## config.mk

```make
export PLATFORM = asap7
export DESIGN_NAME = mem_hit_arbiter
export DESIGN_NICKNAME = d
export VERILOG_FILES = /design/src/rtl/mem_hit_arbiter.sv
export SDC_FILE = /design/constraint.sdc
export NUM_CORES = 1
export LEC_CHECK = 0
export ABC_AREA = 1
export BUFFER_PORTS_ARGS = -buffer_cell BUFx2_ASAP7_75t_R
export CORE_ASPECT_RATIO = 1.75
export CORE_MARGIN = 2
export CORE_UTILIZATION = 53
export CORNER = TC
export CTS_BUF_LIST = BUFx4_ASAP7_75t_R BUFx8_ASAP7_75t_R
export CTS_CLUSTER_DIAMETER = 8
export CTS_CLUSTER_SIZE = 14
export DETAILED_ROUTE_END_ITERATION = 12
export PLACE_DENSITY = 0.88
export REMOVE_ABC_BUFFERS = 1
export SETUP_SLACK_MARGIN = 2.0
export SYNTH_ARGS = -nofsm -noshare
export SYNTH_HDL_FRONTEND = slang
export SYNTH_SLANG_ARGS = --single-unit
export TNS_END_PERCENT = 1
```

## constraint.sdc

```tcl
# times in ps, capacitances in fF
create_clock -name CLK -period 320 [get_ports CLK]
set_clock_uncertainty 5 [all_clocks]
set_input_delay 64 -clock CLK [delete_from_list [all_inputs] [get_ports CLK]]
set_output_delay 64 -clock CLK [all_outputs]
set_load 10 [all_outputs]
```

## src/rtl/mem_hit_arbiter.sv

```systemverilog
// Single-port RAM arbiter: serializes fetch and load/store requests, data first.
// Optional ARB_FAIRNESS_EN forces an instruction grant after STARVE_MAX data grants.
module mem_hit_arbiter #(
   parameter int unsigned LAT        = 2,
   parameter int unsigned STARVE_MAX = 4
) (
   input  logic        CLK,
   input  logic        RST,
   input  logic        iREN,
   input  logic [31:0] iaddr,
   input  logic        dREN,
   input  logic        dWEN,
   input  logic [31:0] daddr,
   input  logic [31:0] dstore,
   output logic        ihit,
   output logic        dhit,
   output logic [31:0] iload,
   output logic [31:0] dload,
   output logic        ramREN,
   output logic        ramWEN,
   output logic [31:0] ramaddr,
   output logic [31:0] ramstore,
   input  logic [31:0] ramload
);

   localparam int unsigned CW = $clog2(LAT + 1);

   typedef enum logic [1:0] {StIdle, StIacc, StDacc, StResp} state_e;

   state_e          r_state;
   state_e          w_state_next;
   logic [CW-1:0]   r_cnt;
   logic [CW-1:0]   w_cnt_next;
   logic            r_is_wr;
   logic            w_is_wr_next;
   logic            r_ihit;
   logic            r_dhit;
   logic            w_ihit_next;
   logic            w_dhit_next;
   logic [31:0]     r_iload;
   logic [31:0]     r_dload;
   logic            w_cap_i;
   logic            w_cap_d;
   logic            r_ramren;
   logic            r_ramwen;
   logic            w_ramren_next;
   logic            w_ramwen_next;
   logic [31:0]     r_ramaddr;
   logic [31:0]     r_ramstore;
   logic [31:0]     w_ramaddr_next;
   logic [31:0]     w_ramstore_next;
   logic            w_data_req;
   logic            w_grant_i;
   logic            w_grant_d;
   logic            w_abort;
   logic            w_last;

   assign w_data_req = dREN | dWEN;
   assign w_last     = (r_cnt == '0);

`ifdef ARB_FAIRNESS_EN
   localparam int unsigned SW = (STARVE_MAX > 0) ? $clog2(STARVE_MAX + 1) : 1;

   logic [SW-1:0] r_starve;
   logic          w_force_i;

   assign w_force_i = iREN && (r_starve >= SW'(STARVE_MAX));
   assign w_grant_d = w_data_req && !w_force_i;
   assign w_grant_i = iREN && !w_grant_d;

   // Counts only data grants that bypassed a waiting fetch; saturates at STARVE_MAX.
   always_ff @(posedge CLK) begin
      if (RST) begin
         r_starve <= '0;
      end else if (r_state == StIdle) begin
         if (!iREN || w_grant_i) begin
            r_starve <= '0;
         end else if (w_grant_d && (r_starve < SW'(STARVE_MAX))) begin
            r_starve <= r_starve + 1'b1;
         end
      end
   end
`else
   assign w_grant_d = w_data_req;
   assign w_grant_i = iREN && !w_data_req;
`endif

   // Only reads can be aborted; a write runs to completion regardless of dWEN.
   always_comb begin
      w_abort = 1'b0;
      if (r_state == StIacc) begin
         w_abort = !iREN;
      end else if (r_state == StDacc) begin
         w_abort = !r_is_wr && !dREN;
      end
   end

   always_comb begin
      w_state_next    = r_state;
      w_cnt_next      = r_cnt;
      w_is_wr_next    = r_is_wr;
      w_ramaddr_next  = r_ramaddr;
      w_ramstore_next = r_ramstore;
      w_ihit_next     = 1'b0;
      w_dhit_next     = 1'b0;
      w_cap_i         = 1'b0;
      w_cap_d         = 1'b0;

      unique case (r_state)
         StIdle: begin
            if (w_grant_d) begin
               w_state_next    = StDacc;
               w_cnt_next      = CW'(LAT - 1);
               w_is_wr_next    = dWEN;
               w_ramaddr_next  = daddr;
               w_ramstore_next = dstore;
            end else if (w_grant_i) begin
               w_state_next   = StIacc;
               w_cnt_next     = CW'(LAT - 1);
               w_is_wr_next   = 1'b0;
               w_ramaddr_next = iaddr;
            end
         end
         StIacc, StDacc: begin
            if (w_abort) begin
               w_state_next = StIdle;
               w_cnt_next   = '0;
            end else if (w_last) begin
               w_state_next = StResp;
               if (r_state == StIacc) begin
                  w_ihit_next = 1'b1;
                  w_cap_i     = 1'b1;
               end else begin
                  w_dhit_next = 1'b1;
                  w_cap_d     = !r_is_wr;
               end
            end else begin
               w_cnt_next = r_cnt - 1'b1;
            end
         end
         StResp: begin
            w_state_next = StIdle;
         end
         default: begin
            w_state_next = StIdle;
         end
      endcase
   end

   // Strobes are registered from the next state so they line up with the ACC cycles.
   always_comb begin
      w_ramren_next = 1'b0;
      w_ramwen_next = 1'b0;
      if (w_state_next == StIacc) begin
         w_ramren_next = 1'b1;
      end else if (w_state_next == StDacc) begin
         w_ramren_next = !w_is_wr_next;
         w_ramwen_next = w_is_wr_next;
      end
   end

   always_ff @(posedge CLK) begin
      if (RST) begin
         r_state    <= StIdle;
         r_cnt      <= '0;
         r_is_wr    <= 1'b0;
         r_ihit     <= 1'b0;
         r_dhit     <= 1'b0;
         r_iload    <= '0;
         r_dload    <= '0;
         r_ramren   <= 1'b0;
         r_ramwen   <= 1'b0;
         r_ramaddr  <= '0;
         r_ramstore <= '0;
      end else begin
         r_state    <= w_state_next;
         r_cnt      <= w_cnt_next;
         r_is_wr    <= w_is_wr_next;
         r_ihit     <= w_ihit_next;
         r_dhit     <= w_dhit_next;
         r_ramren   <= w_ramren_next;
         r_ramwen   <= w_ramwen_next;
         r_ramaddr  <= w_ramaddr_next;
         r_ramstore <= w_ramstore_next;
         if (w_cap_i) begin
            r_iload <= ramload;
         end
         if (w_cap_d) begin
            r_dload <= ramload;
         end
      end
   end

   assign ihit     = r_ihit;
   assign dhit     = r_dhit;
   assign iload    = r_iload;
   assign dload    = r_dload;
   assign ramREN   = r_ramren;
   assign ramWEN   = r_ramwen;
   assign ramaddr  = r_ramaddr;
   assign ramstore = r_ramstore;

endmodule

```

# Word level (Yosys, flattened, before mapping)
# Cells that the tools add are included.
[word_totals]
out_inout_bits = 132
register_bits = 137
mem_count = 0
rom_bits = 0
latchBits = 0
mem_bits_rw = 0
[classes]
order_cmp = 0
muxes = 28
div_mod_pow = 0
n_addsub = 1
n_reduce_logical = 17
shifts = 0
n_eq_ne = 7
n_mul = 0
bitwise_logic = 4
[op_table]
columns = ["cell", "count"]
rows = [
  ["$mux W32", 2],
  ["$mux W1", 16],
  ["$mux W2", 8],
  ["$eq A2 B2 Y1 const B", 3],
  ["$ne A3 B3 Y1 const B", 2],
  ["$pmux W2 S3", 1],
  ["$logic_not A1 Y1", 5],
  ["$eq A2 B1 Y1 const B", 2],
  ["$logic_not A2 Y1", 2],
  ["$pmux W2 S2", 1],
  ["$reduce_and A2 Y1", 2],
  ["$reduce_bool A2 Y1", 2],
  ["$reduce_or A4 Y1", 1],
  ["$not A1 Y1", 3],
  ["$reduce_and A3 Y1", 1],
  ["$reduce_or A3 Y1", 1],
  ["$logic_and A1 B1 Y1", 2],
  ["$reduce_or A2 Y1", 1],
  ["$sub A2 B1 Y2 const B", 1],
  ["$or A1 B1 Y1", 1],
]

# Logic depth before layout (Yosys ltp)
# Gate-level depths: netlist of the first run.
[logic_depth]
depth_word = 9
depth_mapped = 9

# Worst setup path after synthesis of the first run
# No wires, ideal clock.
[synth_timing]
path_kind = "reg2reg"
from = "reg r_state[1]"
to = "reg r_dload[0] (netlist: dload[0])"
t_arrival_ps = 247.8
setup_time_ps = 21.5
stages_incl_launch_ff = 9
synth_period_minus_slack_ps = 274.3
path_slack_ps = 45.7
cell_sequence = "DFFHQNx1 > INVx3 > NAND2x2 > NOR2x1 > NOR2x2 > NAND3x1 > BUFx6f > OAI21x1 > AOI21x1"
[synth_between]
elab_chain_cells = 5
word_cells_on_any_way = 9
[synth_lines]
columns = ["item", "line_no", "source"]
rows = [
  ["start: declaration", "30", "state_e r_state;"],
  ["start signal: assignment", "164", "r_state <= StIdle;"],
  ["start signal: assignment", "176", "r_state <= w_state_next;"],
  ["$eq A2 B1 Y1 / $eq A2 B2 Y1 (equally long branches)", "-", ""],
  ["$mux W1 (on tied branches)", "130, 93", ""],
  ["$mux W1 (on tied branches)", "128, 91", ""],
  ["$mux W1", "125", "if (w_abort) begin"],
  ["$mux W1 (*)", "109", "unique case (r_state)"],
  ["end signal: assignment", "189", "r_dload <= ramload;"],
  ["end: declaration", "41", "logic [31:0] r_dload;"],
]
# Every way passes the cells marked *; elsewhere a longest branch is shown, timed or not.
# A chain may end at the register's enable or synchronous reset.

# Final worst setup path of the first run
[layout_timing]
from = "reg r_state[1]"
to = "reg r_ramren (netlist: ramREN)"
[layout_between]
elab_chain_cells = 8
word_cells_on_any_way = 18
[layout_lines]
columns = ["item", "line_no", "source"]
rows = [
  ["$eq A2 B2 Y1", "93, 109", ""],
  ["$mux W1", "93", "end else if (r_state == StDacc) begin"],
  ["$mux W1", "91", "if (r_state == StIacc) begin"],
  ["$mux W2", "125", ""],
  ["$pmux W2 S3", "109", ""],
  ["$eq A2 B2 Y1", "156", "end else if (w_state_next == StDacc) begin"],
  ["$mux W1", "156", ""],
  ["$mux W1 (*)", "154", "if (w_state_next == StIacc) begin"],
  ["end signal: assignment", "181", "r_ramren <= w_ramren_next;"],
  ["end: declaration", "44", "logic r_ramren;"],
]
# Marked as above.

==> run metrics, run 1 <==
most common cell in the synthesized netlist=INVx1; vias in the first global route=6,753; top cell type's share of synthesized area=0.419; CP required=roughly 390 ps; RSZ-0062 raised after global routing=false; Post-CTS Resized=0; Fin Hold WS=5.98 ps; # diodes=0; Mapped Cells=734; number of buffers created by CTS=17; Design Power=approximately 2.4 mW; H-tree lvl count=4; max_cap viols=0; count of cell types in the netlist=25; Ys Warns=1; Setup crit start kind=flop; min cycle time layout=298 ps; final hold vios=0; pre-CTS setup slack=between 20 and 30 ps; FP Rows=65; synth top area cells=DFFHQNx1 42%, AOI21x1 8.4%, OAI21x1 8.1%; leak pwr=109 nW; clk root buf=BUFx4; share of synthesized registers carrying an async set or reset=0; cells on worst reg2reg path=7; die height=about 22 µm; DR pass1 iterations=4; synthesized area=~95 µm²; Commonest cells post-synth=141 x INVx1, 137 x DFFHQNx1, 69 x AOI21x1, 66 x OAI21x1, 64 x OA21x2; # DRC=0; via count=a little over 7,000; die area=just over 300 µm²; WL per Instance=about 2.0 µm; share of cells above drive strength 1=0.480; arrival time at the worst endpoint=roughly 370 ps; Final period util=0.933; Starting Density=0.541; Slew @ Worst Pin=about 180 ps; number of synthesized register bits=between 100 and 150; hpwl dp=around 1800 µm; fmax=roughly 3400 MHz; grt ovf=0; status=finished clean; post-synthesis sequential area ratio=0.419; Synth area leader=DFFHQNx1; largest net degree at the start of global routing=between 60 and 70; Max Slew Vio Count=0; worst vdd ir=approximately 7.4 mV; via/cell ratio=approximately 6.2; Die Width=approximately 14 µm; Post-Syn Area per Cell=about 0.13 µm²; clk sinks=approximately 140; Final GP Congestion=~0.57; crit end category=flop; Core Region=176 µm²; ANT nets after route=0; FILL cells=855; Hold Crit Depth=3; CP Max Fanout=33; Final WS setup=21.5 ps; first-pass GRT wire length=around 3500 µm; Worst Hold Class=in2reg; Bufs on Longest Clock Path=2; final setup violation count=0; setup TNS=0 ps; I/O pin cnt=roughly 270; GRT Util Overall=0.0890; initial DRC count=around 140; crit path kind=reg2reg; Rel. slew slack=0.447; CTS tree=built; Clk pin slew, worst setup/hold paths=between 15 and 20 ps; Total Wirelength=2330 µm; ys flop type=DFFHQNx1; Final #Nets=about 1,200; later-pin clock latency in the skew report=just under 80 ps; Cell Pwr Density=about 20,000 nW/µm²; area growth from synthesis to layout=28.7%; Buffers on Ports=264
## metal layers
metal / vias to the layer above / routed length, µm / global-route usage
M1: 2922 / - / -
M2: 3598 / 679 / 0.146
M4: 170 / 294 / 0.0514
M3: 467 / 1140 / 0.183
M7: - / 0 / 0
M6: 0 / 0 / 0
M5: 0 / 214 / 0.0568
## flip-flops by register name, summed over array words and instances (netlist names), 2 cells and up
| register | flops |
|---|---|
| ramaddr | 32 |
| dload | 32 |
| r_cnt | 2 |
| ramstore | 32 |
| r_state | 2 |
| iload | 32 |
## kinds of logic after synthesis
kind of cell	after synthesis	share of synthesized area
AO/OA/AOI/OAI	265	0.305
XOR/XNOR	1	0.00168
buffers and inverters	197	0.120
flip-flops	137	0.419
AND/OR/NAND/NOR	134	0.154
## final timing paths
path	startpoint	to	slack, ps
setup / recovery	r_state[1]	ramREN	22
hold / removal	ramload[5]	iload[5]	6
setup reg to reg	r_state[1]	ramREN	22
hold reg to reg	iload[12]	iload[12]	48
## critical path, stage by stage (launching register included)
cell and delay [ps]:
DFFHQNx1 80, NAND2x1 44, NOR2x1 25, BUFx3 45
AOI21x1 39, NOR2x1 22, NAND2x1 22, NAND2x1 10
## cell type report
class                   instances  area, µm²  area share
clock buffers                  21       3.60      0.0293
inverters                     145       6.47      0.0527
well taps                     130       3.79      0.0309
flip-flops and latches        137       39.9       0.325
repair buffers                317       24.2       0.197
clock inverters                10      0.831     0.00677
multi-input cells             400       44.0       0.358
## per-stage QoR
step	area [µm²]	util	cells
after floorplan	90.4	-	682
final	123	0.697	1160
after global placement	116	0.659	1098
after detailed placement	116	0.659	1098
after CTS	121	0.684	1129
after global routing	123	0.697	1160
## what timing repair did
item,4_1_cts,5_1_grt
hold endpoints to repair,0,31
hold buffers,0,31
setup buffers,0,0
## cell usage in the layout, fill, tap and decap left out, types with 11 or more instances in the layout
master and count:
AOI21x1 69, BUFx2 295, INVx1 139, OA21x2 64, DFFHQNx1 137, AO21x1 32, BUFx8 20, AND2x2 37
NAND3x1 36, OA211x2 32, BUFx6f 13, OAI21x1 66, NAND2x1 40, NOR2x1 11
## power by group
group,internal (mW),switching (mW),total (mW),leakage (nW)
sequential,0.723,0.0637,0.786,30.7
combinational,0.365,0.858,1.22,72.5
clock,0.229,0.199,0.428,5.84
No activity file was read; power rests on OpenSTA's default activity.
==> run 2: changes to the inputs <==
ABC_AREA = not set   (was 1)
CORE_UTILIZATION = 52   (was 53)
==> run metrics, run 2 <==
Reg-to-Reg Start=r_state[0]; Final period util=0.905 (-0.0273); Rel. slew slack=0.601 (+0.154); Final GP Congestion=0.560 (-1.8%); I/O pin cnt=265 (unchanged); WL per Instance=2.16 µm (+7.4%); number of buffers created by CTS=17 (unchanged); die area=290 µm² (-5.9%); later-pin clock latency in the skew report=77 ps (about the same); CP cell instances=INVx2, OR5x1, BUFx6f, NAND2x1, OA211x2; Critical Path Start=r_state[0]; clk root buf=BUFx4; Buffers on Ports=264 (unchanged); FF-to-FF End=dload[0]; final setup violation count=0 (unchanged); H-tree lvl count=4 (unchanged); Critical Path Sink=dload[0]; cells on worst reg2reg path=5 (-2); share of cells above drive strength 1=0.550 (+0.0705); Starting Density=0.535 (-0.00668); Setup crit start kind=flop; commonest non-fill, non-tap cell in the layout=BUFx2; Clk pin slew, worst setup/hold paths=17 ps (about the same); Synth area leader=DFFHQNx1; Cell Pwr Density=13,200 nW/µm² (-33%); area growth from synthesis to layout=28.4%; Crit path depth=5 (-2); r2r setup slk=30 ps (+9 ps); FP Rows=62 (-4.6%); initial DRC count=216 (+57%); Die Width=13.7 µm (-2.8%); crit end category=flop; synthesized area=86.5 µm² (-9.3%); Bufs on Longest Clock Path=2 (unchanged); post-route core utilization=0.686 (-0.0104); # DRC=0 (unchanged); Max Slew Vio Count=0 (unchanged); via count=6,794 (-5.1%); share of synthesized registers carrying an async set or reset=0 (unchanged); worst vdd ir=6.56 mV (-11%); Worst Hold Class=in2reg; status=finished clean; Post-CTS Resized=0 (unchanged); CTS tree=built; Hold Buf Count CTS=0 (unchanged); post-synthesis sequential area ratio=0.462 (+0.0431); vias in the first global route=6,656 (-1.4%); placed inst area=106 µm² (-8.3%); max_cap viols=0 (unchanged); top cell type's share of synthesized area=0.462 (+0.0431); Fin Hold WS=5.44 ps (-0.534 ps); slowest CP cell=DFFHQNx1; synth top area cells=DFFHQNx1 46%, OA211x2 18%, INVx1 6.9%; min cycle time layout=290 ps (-8.75 ps); ANT nets after route=0 (unchanged); first-pass GRT wire length=3500 µm (+0.55%); CP required=377 ps (-12 ps); final instance area=111 µm² (-9.6%); fmax=3450 MHz (+3.0%); arrival time at the worst endpoint=347 ps (-20 ps); DR pass1 iterations=4 (unchanged); Post-Syn Area per Cell=0.126 µm² (-2.9%); number of synthesized register bits=137 (unchanged); Core Region=162 µm² (-8.2%); CP bufs+invs=2 (+1); hpwl dp=1820 µm (-1.6%); Final WS setup=30.3 ps (+8.75 ps); Final #Nets=1,067 (-7.3%); largest net degree at the start of global routing=66 (+1.5%); count of cell types in the netlist=27 (+8.0%); GRT Util Overall=0.0939 (+0.00488); pre-CTS setup slack=39.1 ps (+14.1 ps); leak pwr=104 nW (-4.8%); clk sinks=137 (unchanged); # diodes=0 (unchanged); CP delay by family, top=flip-flops; most frequent cells in the layout=264 x BUFx2, 137 x DFFHQNx1, 136 x INVx1, 130 x OA211x2, 68 x NAND2x1; Ys Warns=1 (unchanged); ys flop type=DFFHQNx1; final hold vios=0 (unchanged); die height=21.1 µm (-3.2%); Post-CTS Setup Bufs=0 (unchanged); grt ovf=0 (unchanged); Slew @ Worst Pin=128 ps (-49.3 ps); Commonest cells post-synth=137 x DFFHQNx1, 137 x INVx1, 130 x OA211x2, 68 x NAND2x1, 67 x AO21x1; RSZ-0062 raised after global routing=false; crit path kind=reg2reg; Total Wirelength=2310 µm (-0.86%); Mapped Cells=685 (-6.7%); slowest cell delay on critical path=78 ps (about the same); via/cell ratio=6.34 (+2.8%); CP Max Fanout=64 (+94%); Design Power=1.47 mW (-40%)
## run 2: cell count changes after synthesis, moves of 33 or more
cell     delta
AOI21x1    -68
OA21x2     -61
OA211x2    +98
OR2x2      +33
OAI21x1    -65
AO21x1     +35
NAND3x1    -36
## run 2: worst min path at each step
stage | startpoint | endpoint | slack (ps) | cells past startpoint
6_report | RST | r_state[0] | 5 | 2
5_1_grt | RST | r_is_wr | 3 | 2
4_1_cts | RST | r_state[0] | 3 | 2
3_5_place_dp | r_cnt[1] | r_cnt[1] | 67 | 2
3_3_place_gp | r_cnt[1] | r_cnt[1] | 67 | 2
2_1_floorplan | RST | r_is_wr | 56 | 1
## run 2: routing by layer
layer	vias to the layer above	wire length, µm	global-route usage
M3	474	1070	0.187
M1	2728	-	-
M7	-	0	0
M4	201	261	0.0483
M2	3391	684	0.160
M6	0	0	0
M5	0	296	0.0686
## run 2: cell families after synthesis
group,share of synthesized area
AOI/OAI and AO/OA,0.252
buffers and inverters,0.127
and+or+nand+nor,0.157
DFF,0.462
xor gates and xnor gates,0.00185
## run 2: cell type report
class / instances / area [µm²]
sequential: 137 / 39.9
timing repair buffer: 281 / 21.1
inverter: 139 / 6.12
multi-input combinational: 358 / 35.6
tap: 124 / 3.62
clock buffer: 20 / 3.28
fill: 882 / 50.8
clock inverter: 12 / 1.34
## run 2: worst reg2reg max path, delay by kind of cell (launching register included)
kind / cells / stage delay, ps
compound gates: 1 / 30
flops: 1 / 78
simple gates: 2 / 104
buf+inv: 2 / 58
## run 2: power by group
group	leakage (nW)	switching [mW]	internal, mW
Clock	5.79	0.213	0.215
Combinational	67.3	0.283	0.157
Sequential	30.7	0.0256	0.576
## run 2: per-stage QoR
step	instances	setup TNS, ps
finish	1071	0
global route	1071	0
global placement	1039	0
detailed placement	1039	0
floorplan	634	-12123
CTS	1071	0
==> run 3: changes to the inputs <==
GPL_TIMING_DRIVEN = 0   (was not set)
==> run metrics, run 3 (synthesized netlist as in run 2, its figures left out) <==
Final #Nets=1,063 (-0.37%); Hold Path End=ramstore[30]; Crit path top cell by count=BUFx6f; CTS tree=built; largest net degree at the start of global routing=72 (+9.1%); DR pass1 iterations=4 (unchanged); area growth from synthesis to layout=28.6%; slowest cell delay on critical path=81 ps (+3 ps); grt ovf=0 (unchanged); RSZ-0062 raised after global routing=false; WL M4=269 µm (+3.1%); worst vdd ir=6.01 mV (-8.3%); r2r setup slk=12 ps (-18 ps); Starting Density=0.535 (unchanged); FF-to-FF End=ramaddr[4]; CP cell instances=AND2x6, OAI21x1, BUFx6f, BUFx10, BUFx6f, NAND2x1, OA211x2; status=finished clean; die area=290 µm² (unchanged); # diodes=0 (unchanged); Die Width=13.7 µm (unchanged); final hold vios=0 (unchanged); H-tree lvl count=4 (unchanged); FILL cells=804 (-8.8%); area taken by flip-flops and latches=40.0 µm² (about the same); slowest CP cell=DFFHQNx2; CP Max Fanout=35 (-45%); via count=6,815 (+0.31%); Slew @ Worst Pin=216 ps (+88.0 ps); # DRC=0 (unchanged); share of cells above drive strength 1=0.553 (+0.00292); leak pwr=105 nW (+0.73%); commonest non-fill, non-tap cell in the layout=BUFx2; later-pin clock latency in the skew report=78 ps (+2 ps); CP required=378 ps (about the same); WL per Instance=2.18 µm (+1.1%); ANT nets after route=0 (unchanged); crit end category=flop; Max Slew Vio Count=0 (unchanged); Bufs on Longest Clock Path=2 (unchanged); Cell Pwr Density=13,100 nW/µm² (-1.1%); arrival time at the worst endpoint=366 ps (+19 ps); Total Wirelength=2330 µm (+0.61%); Reg-to-Reg Start=r_state[1]; Hold Crit Depth=2 (unchanged); Finished Layout Cells=1,066 (-0.47%); Placed Cells=1,031 (-0.77%); most frequent cells in the layout=265 x BUFx2, 136 x INVx1, 135 x DFFHQNx1, 130 x OA211x2; Setup crit start kind=flop; fmax=3250 MHz (-5.8%); hold_sp=dstore[30]; min cycle time layout=308 ps (+17.9 ps); Worst Hold Class=in2reg; Rel. slew slack=0.326 (-0.275); wire length on M2=676 µm (-1.2%); initial DRC count=170 (-21%); first-pass GRT wire length=3450 µm (-1.5%); via/cell ratio=6.39 (+0.78%); GRT Util Overall=0.0940 (+0.000122); post-route core utilization=0.688 (+0.00117); clk sinks=137 (unchanged); clk root buf=BUFx4; max_cap viols=0 (unchanged); Final GP Congestion=0.562 (+0.46%); Core Region=162 µm² (unchanged); number of buffers created by CTS=17 (unchanged); area of the multi-input gates=35.9 µm² (+0.86%); hpwl dp=1780 µm (-1.9%); vias in the first global route=6,585 (-1.1%); cells on worst reg2reg path=7 (+2); FP Rows=62 (unchanged); Final period util=0.961 (+0.0559); I/O pin cnt=265 (unchanged); Clk pin slew, worst setup/hold paths=17 ps (about the same); final setup violation count=0 (unchanged); M3 routed WL=1080 µm (+0.84%); Buffers on Ports=264 (unchanged); crit path kind=reg2reg; die height=21.1 µm (unchanged)
## run 3: changes by cell type in the layout (fill, tap and decap cells not counted), moves of 2 or more
cell	previous run	this run
BUFx3	11	3
DFFHQNx1	137	135
DFFHQNx2	0	2
INVx2	3	5
INVx3	4	2
INVx4	2	4
INVx6	3	0
## run 3: layout make-up
type,count,area share
clock inverters,11,0.00813
repair buffers,277,0.193
multi-input cells,358,0.323
inverters,139,0.0552
well taps,124,0.0325
flip-flops and latches,137,0.359
clock buffers,20,0.0295
## run 3: repair_timing
item	CTS	global route
hold buffers	0	1
setup endpoints to repair	108	31
setup buffers	1	2
pin swaps	0	1
hold endpoints to repair	0	1
gates resized for setup	6	2
## run 3: power by group
group / switching, mW / internal (mW) / total [mW]
clock network: 0.197 / 0.210 / 0.407
logic: 0.284 / 0.163 / 0.447
registers: 0.0258 / 0.577 / 0.603
total: 0.507 / 0.949 / 1.46
## run 3: critical path: cells and delay by family (launching register included)
| family | cells | cell delay (ps) |
|---|---|---|
| AO/OA/AOI/OAI | 2 | 54 |
| AND/OR/NAND/NOR | 2 | 60 |
| flip-flops | 1 | 81 |
| buffers and inverters | 3 | 87 |
## run 3: metal layers
metal  share of wire  global-route usage  vias to the layer above
M7                 0                   0                        -
M6                 0                   0                        0
M5              0.13              0.0703                        0
M4              0.12              0.0534                      212
M3              0.46               0.189                      470
M2              0.29               0.152                     3414
M1                 -                   -                     2719
## run 3: worst max path at each step
stage,from,endpoint,slack [ps]
after global placement,dREN,ramWEN,-285
final,r_state[1],ramaddr[4],12
after CTS,r_state[1],ramaddr[1],2
after global routing,r_state[1],ramaddr[4],4
after floorplan,dREN,ramWEN,-193
after detailed placement,dREN,ramaddr[13],-150
## run 3: per-stage QoR
stage | power, mW | cell area [µm²] | TNS [ps] | hold WS (ps) | worst slack (ps)
after floorplan | 0.955 | 81.7 | -12123 | 55.8 | -193
after global routing | 1.49 | 111 | 0 | 5.91 | 4.40
after detailed placement | 1.06 | 106 | -8468 | 65.3 | -150
after global placement | 1.06 | 105 | -28809 | 66.1 | -285
after CTS | 1.46 | 111 | 0 | 0.116 | 2.07
final | 1.46 | 111 | 0 | 12.0 | 12.4
